**config.mk**
```make
export PLATFORM = ihp-sg13g2
export DESIGN_NAME = charge_injection_sequencer_flat
export DESIGN_NICKNAME = d
export VERILOG_FILES = /design/src/rtl/charge_injection_sequencer_if.sv /design/src/rtl/charge_injection_sequencer.sv /design/src/flat_wrapper.sv
export SDC_FILE = /design/constraint.sdc
export NUM_CORES = 1
export LEC_CHECK = 0
export ABC_AREA = 1
export BUFFER_PORTS_ARGS = -buffer_cell sg13g2_buf_2
export CAP_MARGIN = 20
export CORE_UTILIZATION = 47
export CTS_CLUSTER_DIAMETER = 30
export DETAILED_ROUTE_END_ITERATION = 16
export PLACE_DENSITY_LB_ADDON = 0.12
export SYNTH_ARGS = -nofsm -noshare
export SYNTH_HDL_FRONTEND = slang
export SYNTH_SLANG_ARGS = --single-unit
```
**constraint.sdc**
```tcl
create_clock -name clk40 -period 1.34 [get_ports clk40]
set_clock_uncertainty 0.05 [all_clocks]
set_input_delay 0.134 -clock clk40 [delete_from_list [all_inputs] [get_ports clk40]]
set_output_delay 0.134 -clock clk40 [all_outputs]
set_load 0.05 [all_outputs]
```
**src/rtl/charge_injection_sequencer_if.sv**
```systemverilog
`default_nettype none
// +-----------------------------------------------------------------------+
// | charge_injection_sequencer_if : control/config/output bundle          |
// | Rev 1.0                                                               |
// +-----------------------------------------------------------------------+
interface charge_injection_sequencer_if;
  logic       enable;
  logic       trigger;
  logic       abort;
  logic [7:0] injCount;
  logic [7:0] gap;
  logic [4:0] delayStart;
  logic [4:0] delayStep;
  logic       chargeInjectionCmd;
  logic [4:0] delay;
  logic       busy;
  logic       done;
  logic [7:0] injIndex;

  modport master (
    output enable, trigger, abort, injCount, gap, delayStart, delayStep,
    input  chargeInjectionCmd, delay, busy, done, injIndex
  );

  modport slave (
    input  enable, trigger, abort, injCount, gap, delayStart, delayStep,
    output chargeInjectionCmd, delay, busy, done, injIndex
  );
endinterface
`default_nettype wire

```
**src/rtl/charge_injection_sequencer.sv**
```systemverilog
`default_nettype none
// +-----------------------------------------------------------------------+
// | charge_injection_sequencer : trigger -> burst of spaced inject cmds   |
// | Rev 1.0                                                               |
// +-----------------------------------------------------------------------+
module charge_injection_sequencer #(
  parameter int CMD_WIDTH = 2,
  parameter int MIN_GAP   = 6
) (
  input  logic                          clk40,
  input  logic                          reset,
  charge_injection_sequencer_if.slave   bus
);

  localparam logic [7:0] C_CMD_LAST = 8'(CMD_WIDTH - 1);
  localparam logic [7:0] C_MIN_GAP  = 8'(MIN_GAP);

  typedef enum logic [1:0] {
    IDLE   = 2'd0,
    ASSERT = 2'd1,
    GAP    = 2'd2
  } state_t;

  state_t     r_state, n_state;
  logic       r_cmd, n_cmd;
  logic [4:0] r_delay, n_delay;
  logic       r_busy, n_busy;
  logic       r_done, n_done;
  logic [7:0] r_idx, n_idx;
  logic [7:0] r_cnt, n_cnt;
  logic [7:0] r_count, n_count;
  logic [7:0] r_geff, n_geff;
  logic [4:0] r_step, n_step;
  logic [7:0] w_geff_in;
  logic       w_start;
  logic       w_stop;

  assign w_geff_in = (bus.gap < C_MIN_GAP) ? C_MIN_GAP : bus.gap;
  assign w_start   = bus.trigger && bus.enable && !bus.abort && (bus.injCount != 8'd0);
  assign w_stop    = bus.abort || !bus.enable;

  always_ff @(posedge clk40 or negedge reset) begin
    if (!reset) begin
      r_state <= IDLE;
      r_cmd   <= 1'b0;
      r_delay <= 5'd0;
      r_busy  <= 1'b0;
      r_done  <= 1'b0;
      r_idx   <= 8'd0;
      r_cnt   <= 8'd0;
      r_count <= 8'd0;
      r_geff  <= 8'd0;
      r_step  <= 5'd0;
    end else begin
      r_state <= n_state;
      r_cmd   <= n_cmd;
      r_delay <= n_delay;
      r_busy  <= n_busy;
      r_done  <= n_done;
      r_idx   <= n_idx;
      r_cnt   <= n_cnt;
      r_count <= n_count;
      r_geff  <= n_geff;
      r_step  <= n_step;
    end
  end

  always_comb begin
    n_state = r_state;
    n_cmd   = r_cmd;
    n_delay = r_delay;
    n_busy  = r_busy;
    n_done  = 1'b0;
    n_idx   = r_idx;
    n_cnt   = r_cnt;
    n_count = r_count;
    n_geff  = r_geff;
    n_step  = r_step;
    case (r_state)
      IDLE: begin
        if (w_start) begin
          n_state = ASSERT;
          n_count = bus.injCount;
          n_geff  = w_geff_in;
          n_step  = bus.delayStep;
          n_delay = bus.delayStart;
          n_cmd   = 1'b1;
          n_busy  = 1'b1;
          n_idx   = 8'd0;
          n_cnt   = 8'd0;
        end
      end
      ASSERT, GAP: begin
        if (w_stop) begin
          // delay and injIndex deliberately hold so software can see where it stopped
          n_state = IDLE;
          n_cmd   = 1'b0;
          n_busy  = 1'b0;
        end else begin
          n_cnt = r_cnt + 8'd1;
          if (r_state == ASSERT) begin
            if (r_cnt == C_CMD_LAST) begin
              n_state = GAP;
              n_cmd   = 1'b0;
            end
          end else if (r_cnt == r_geff - 8'd1) begin
            if (r_idx < r_count - 8'd1) begin
              n_state = ASSERT;
              n_cmd   = 1'b1;
              n_idx   = r_idx + 8'd1;
              n_delay = r_delay + r_step;
              n_cnt   = 8'd0;
            end else begin
              n_state = IDLE;
              n_busy  = 1'b0;
              n_done  = 1'b1;
            end
          end
        end
      end
      default: n_state = IDLE;
    endcase
  end

  assign bus.chargeInjectionCmd = r_cmd;
  assign bus.delay              = r_delay;
  assign bus.busy               = r_busy;
  assign bus.done               = r_done;
  assign bus.injIndex           = r_idx;

endmodule
`default_nettype wire

```
**src/flat_wrapper.sv**
```systemverilog
// flat-port wrapper written by rule: the top's interface ports become plain ports
module charge_injection_sequencer_flat 
#(
  parameter int CMD_WIDTH = 2,
  parameter int MIN_GAP   = 6
)
  (clk40, reset, bus_enable, bus_trigger, bus_abort, bus_injCount, bus_gap, bus_delayStart, bus_delayStep, bus_chargeInjectionCmd, bus_delay, bus_busy, bus_done, bus_injIndex);
  charge_injection_sequencer_if bus_i ();
  input  logic clk40;
  input  logic reset;
  input wire logic [$bits(bus_i.enable)-1:0] bus_enable;
  input wire logic [$bits(bus_i.trigger)-1:0] bus_trigger;
  input wire logic [$bits(bus_i.abort)-1:0] bus_abort;
  input wire logic [$bits(bus_i.injCount)-1:0] bus_injCount;
  input wire logic [$bits(bus_i.gap)-1:0] bus_gap;
  input wire logic [$bits(bus_i.delayStart)-1:0] bus_delayStart;
  input wire logic [$bits(bus_i.delayStep)-1:0] bus_delayStep;
  output wire logic [$bits(bus_i.chargeInjectionCmd)-1:0] bus_chargeInjectionCmd;
  output wire logic [$bits(bus_i.delay)-1:0] bus_delay;
  output wire logic [$bits(bus_i.busy)-1:0] bus_busy;
  output wire logic [$bits(bus_i.done)-1:0] bus_done;
  output wire logic [$bits(bus_i.injIndex)-1:0] bus_injIndex;
  assign bus_i.enable = bus_enable;
  assign bus_i.trigger = bus_trigger;
  assign bus_i.abort = bus_abort;
  assign bus_i.injCount = bus_injCount;
  assign bus_i.gap = bus_gap;
  assign bus_i.delayStart = bus_delayStart;
  assign bus_i.delayStep = bus_delayStep;
  assign bus_chargeInjectionCmd = bus_i.chargeInjectionCmd;
  assign bus_delay = bus_i.delay;
  assign bus_busy = bus_i.busy;
  assign bus_done = bus_i.done;
  assign bus_injIndex = bus_i.injIndex;
  charge_injection_sequencer #(.CMD_WIDTH(CMD_WIDTH), .MIN_GAP(MIN_GAP)) u_core (.clk40(clk40), .reset(reset), .bus(bus_i));
endmodule
```
==> metrics.md <==
| Metric | Value |
|---|---|
| Initial antenna violation count | 0 |
| Core footprint | between 0.01 and 0.015 sq mm |
| Max Root-Sink Buffers | 2 |
| Area after DPL | about 0.0061 sq mm |
| Worst-skew pair later-pin latency | roughly 0.23 ns |
| VDD IR max | ~9 mV |
| Clock Power Share | a little over an eighth |
| Detailed Routing Iterations Pass 1 | 4 |
| R2r setup slk | -0.24 ns |
| Pre-CTS setup slack | -0.120 ns |
| Detailed-route via count | 2,710 |
| Gpl congestion | slightly below 0.5 |
| Net Sw Frac | 28.8% |
| Worst Hold Class | primary input to register |
| Num CTS Buffers | 9 |
| Outcome | finished, violations left |
| Maxcap violations | 0 |
| Final hold vios | 0 |
| Synth top area share | roughly 45% |
| CTS tree | built |
| Placed Cells | between 400 and 500 |
| Initial Util | between 40% and 50% |
| Wire per inst | 19.0 um |
| Hpwl dp | approximately 7.8 mm |
| Vias in the first global route | roughly 2,800 |
| Global route overflow | 0 |
| Final Cell Area | 0.00653 sq mm |
| Logic depth of the worst register-to-register path | 14 |
| Reg2Reg Launch Point | u_core.r_geff[1] |
| ANT cells | 0 |
| Syn Inst Count | about 380 |
| CP peak stage delay | 0.21 ns |
| Syn. warnings | 1 |
| Area Overhead vs Synth | 27.7% |
| Post-route setup slack | -0.243 ns |
| Worst Hold End | u_core.r_geff[4] |
| WS Path Type | register to register |
| Post-Route WL | about 10 mm |
| Clk root buf | buf_4 |
| Reg clk slew, reported paths | 0.05 ns |
| Worst EP arrival | approximately 1.7 ns |
| Top delay family on crit path | simple AND/OR/NAND/NOR gates |
| Setup crit end kind | register |
| Final Non-Filler Cells | approximately 530 |
| Hold Path Origin | bus_gap[4] |
| Gate power share | between 30% and 40% |
| Post-synth cell types | 25 |
| Critical path launch point type | register |
| Most frequent CP cell | buf_1 |
| WP data required | 1.40 ns |
| Post-CTS Hold Fix Bufs | 0 |
| Achievable frequency | approximately 630 MHz |
| Top_reg_cell synth | dfrbpq_1 |
| CTS sink cnt | between 40 and 50 |
| Pins over their slew limit | 0 |
| Setup_tns | -5.02 ns |
| Clock H-tree levels | 3 |
| Die area | 0.0194 sq mm |
| Share of layout cells above drive strength 1 | 21.6% |
| Post-synthesis sequential element count | 47 |
| Vias per inst | 5.13 |
| Wl on Metal2 | approximately 6.1 mm |
| Row count | 27 |
| Sw power | between 1 and 1.5 mW |
| Metal4 wire length | 141 um |
| Main area contributors after synthesis | dfrbpq_1 45%, nand2_1 14%, nor2_1 6.0%, nand3_1 5.1%, a21oi_1 4.8% |
| Sequential share of power | between 50% and 60% |
| Crit path buf inv count | 4 |
| Height of the die | around 140 um |
| Overall global routing resource usage | 7.38% |
| IO Pins | 47 |
| Failing checks | negative setup slack |
| WL Metal3 | roughly 3.8 mm |
| Final Critical Period | about 1.6 ns |
| RSZ-0062 raised after global routing | yes |
| CP max stage cell | dfrbpq_2 |
| Pwr/cell area | approximately 690 mW/mm^2 |
| Final nets | between 500 and 600 |
| Worst Tran Pin Value | around 0.23 ns |
| Most frequent cells in the layout | 86 x nand2_1, 85 x buf_1, 62 x buf_2, 40 x dfrbpq_1, 39 x nor2_1 |
| Post-route ant nets | 0 |
| Largest net degree at the start of global routing | 9 |
| Post-synth net total | just over 400 |
| Max-fanout violation count | 0 |
| Worst Path Max Fanout | 8 |
| Avg Inst Size Synth | ~14 sq um |
| Final core occ | between 60% and 70% |
| Finish-stage setup viols | 26 |
| First DRT Iteration DRCs | 128 |
| Critical Path, Cell by Cell | nor2_2 > buf_1 > nand4_1 > buf_1 > nand2_1 > xnor2_1 > nand2_2 > nor3_2 > nand3_1 > nand2_2 > buf_1 > buf_8 > nand3_1 > nand2_1 |
| Post-Syn Area | approximately 0.005 sq mm |
| Share of the yosys chip area belonging to registers | 45.0% |
| Tap Count | 0 |
| Highest metal used | Metal4 |
| Die width | ~140 um |
| Layout fillers | 602 |
| Final worst-path cycle share | 118% |
| Remaining DRCs | 0 |
| Most common cell after layout, fill and taps aside | nand2_1 |
| Yosys top cell by area | dfrbpq_1 |
| End of the worst register-to-register path | u_core.bus.injIndex[7] |
| First-pass GRT wire length | 16.6 mm |
| Count of input and output buffers | 46 |
| Cell internal pwr | roughly 3.2 mW |
| P_leak | roughly 280 nW |
| Rel. slew slack | 90.9% |
| Hold path cells | 3 |
==> cells in the mapped netlist, types with 4 or more instances <==
cell and number:
o21ai_1 14, and2_1 4, xor2_1 5, nor3_1 10, nand3_1 29, buf_1 7
nor2_1 42, nand2b_1 4, nand4_1 8, nor2b_1 5, nand2_2 4, xnor2_1 14
inv_1 37, dfrbpq_1 47, mux2_1 8, a21oi_1 27, nand2_1 98
==> logic make-up after synthesis <==
group           Yosys count  synth area share (%)
compound gates           43                  7.74
flops                    47                  45.0
xor+xnor                 19                  5.39
mux                       8                  2.84
simple gates            210                  33.1
buf+inv                  49                  5.86
==> flip-flops by register name, indices dropped and copies added, names as in the netlist <==
| name | flops |
|---|---|
| u_core.r_state | 2 |
| u_core.bus.done | 1 |
| u_core.bus.busy | 1 |
| u_core.r_count | 8 |
| u_core.bus.injIndex | 8 |
| u_core.bus.chargeInjectionCmd | 1 |
| u_core.bus.delay | 5 |
| u_core.r_cnt | 8 |
| u_core.r_geff | 8 |
| u_core.r_step | 5 |
==> power by group through the flow <==
stage | Clock [mW] | Combinational, mW | Sequential, mW
2_1_floorplan | 0 | 0.720 | 2.65
3_3_place_gp | 0 | 1.31 | 2.50
3_5_place_dp | 0 | 1.34 | 2.51
4_1_cts | 0.642 | 1.36 | 2.49
5_1_grt | 0.694 | 1.61 | 2.52
6_report | 0.619 | 1.43 | 2.48
==> final cells by class <==
cell class,instances,area [sq um],area share [%]
sequential,47,2320,35.5
inverter,39,216,3.31
timing repair buffer,146,1220,18.6
clock buffer,15,174,2.67
multi-input combinational,280,2600,39.8
clock inverter,1,5.44,0.0834
==> how the worst max path moves through the flow <==
| stage | endpoint | cells after the start | startpoint | slack [ns] |
|---|---|---|---|---|
| floorplan | u_core.bus.injIndex[4] | 13 | u_core.r_geff[0] | -0.02 |
| global placement | u_core.bus.injIndex[6] | 12 | u_core.r_geff[1] | -0.08 |
| detailed placement | u_core.bus.delay[2] | 13 | u_core.r_count[0] | -0.12 |
| CTS | u_core.bus.delay[0] | 13 | u_core.r_geff[1] | -0.13 |
| global route | u_core.bus.delay[3] | 14 | u_core.r_geff[1] | -0.35 |
| finish | u_core.bus.injIndex[7] | 14 | u_core.r_geff[1] | -0.24 |
==> worst min-delay path, cell delays in order <==
cell and delay (ns):
buf_2 0.06, nor2_1 0.06, a21oi_1 0.03
==> repair_timing <==
| action | in CTS | in global routing |
|---|---|---|
| setup endpoints to repair | 26 | 26 |
| setup buffers | 5 | 16 |
| gates resized for setup | 10 | 23 |
| endpoints found under the hold margin | 0 | 0 |
| pin swaps | 1 | 12 |
==> metrics by stage <==
step | hold WS (ns) | power [mW]
5_1_grt | 0.0120 | 4.82
3_3_place_gp | 0.239 | 3.81
2_1_floorplan | 0.181 | 3.37
4_1_cts | 0.0243 | 4.49
3_5_place_dp | 0.252 | 3.85
6_report | 0.0380 | 4.54
==> per-layer routing <==
metal   track usage [%]  up-vias
Metal3             10.4       30
Metal1                -     1548
Metal4                0        0
Metal2             20.4     1132
Metal5                0        -
Note: power is estimated with default switching activity, not from simulation.
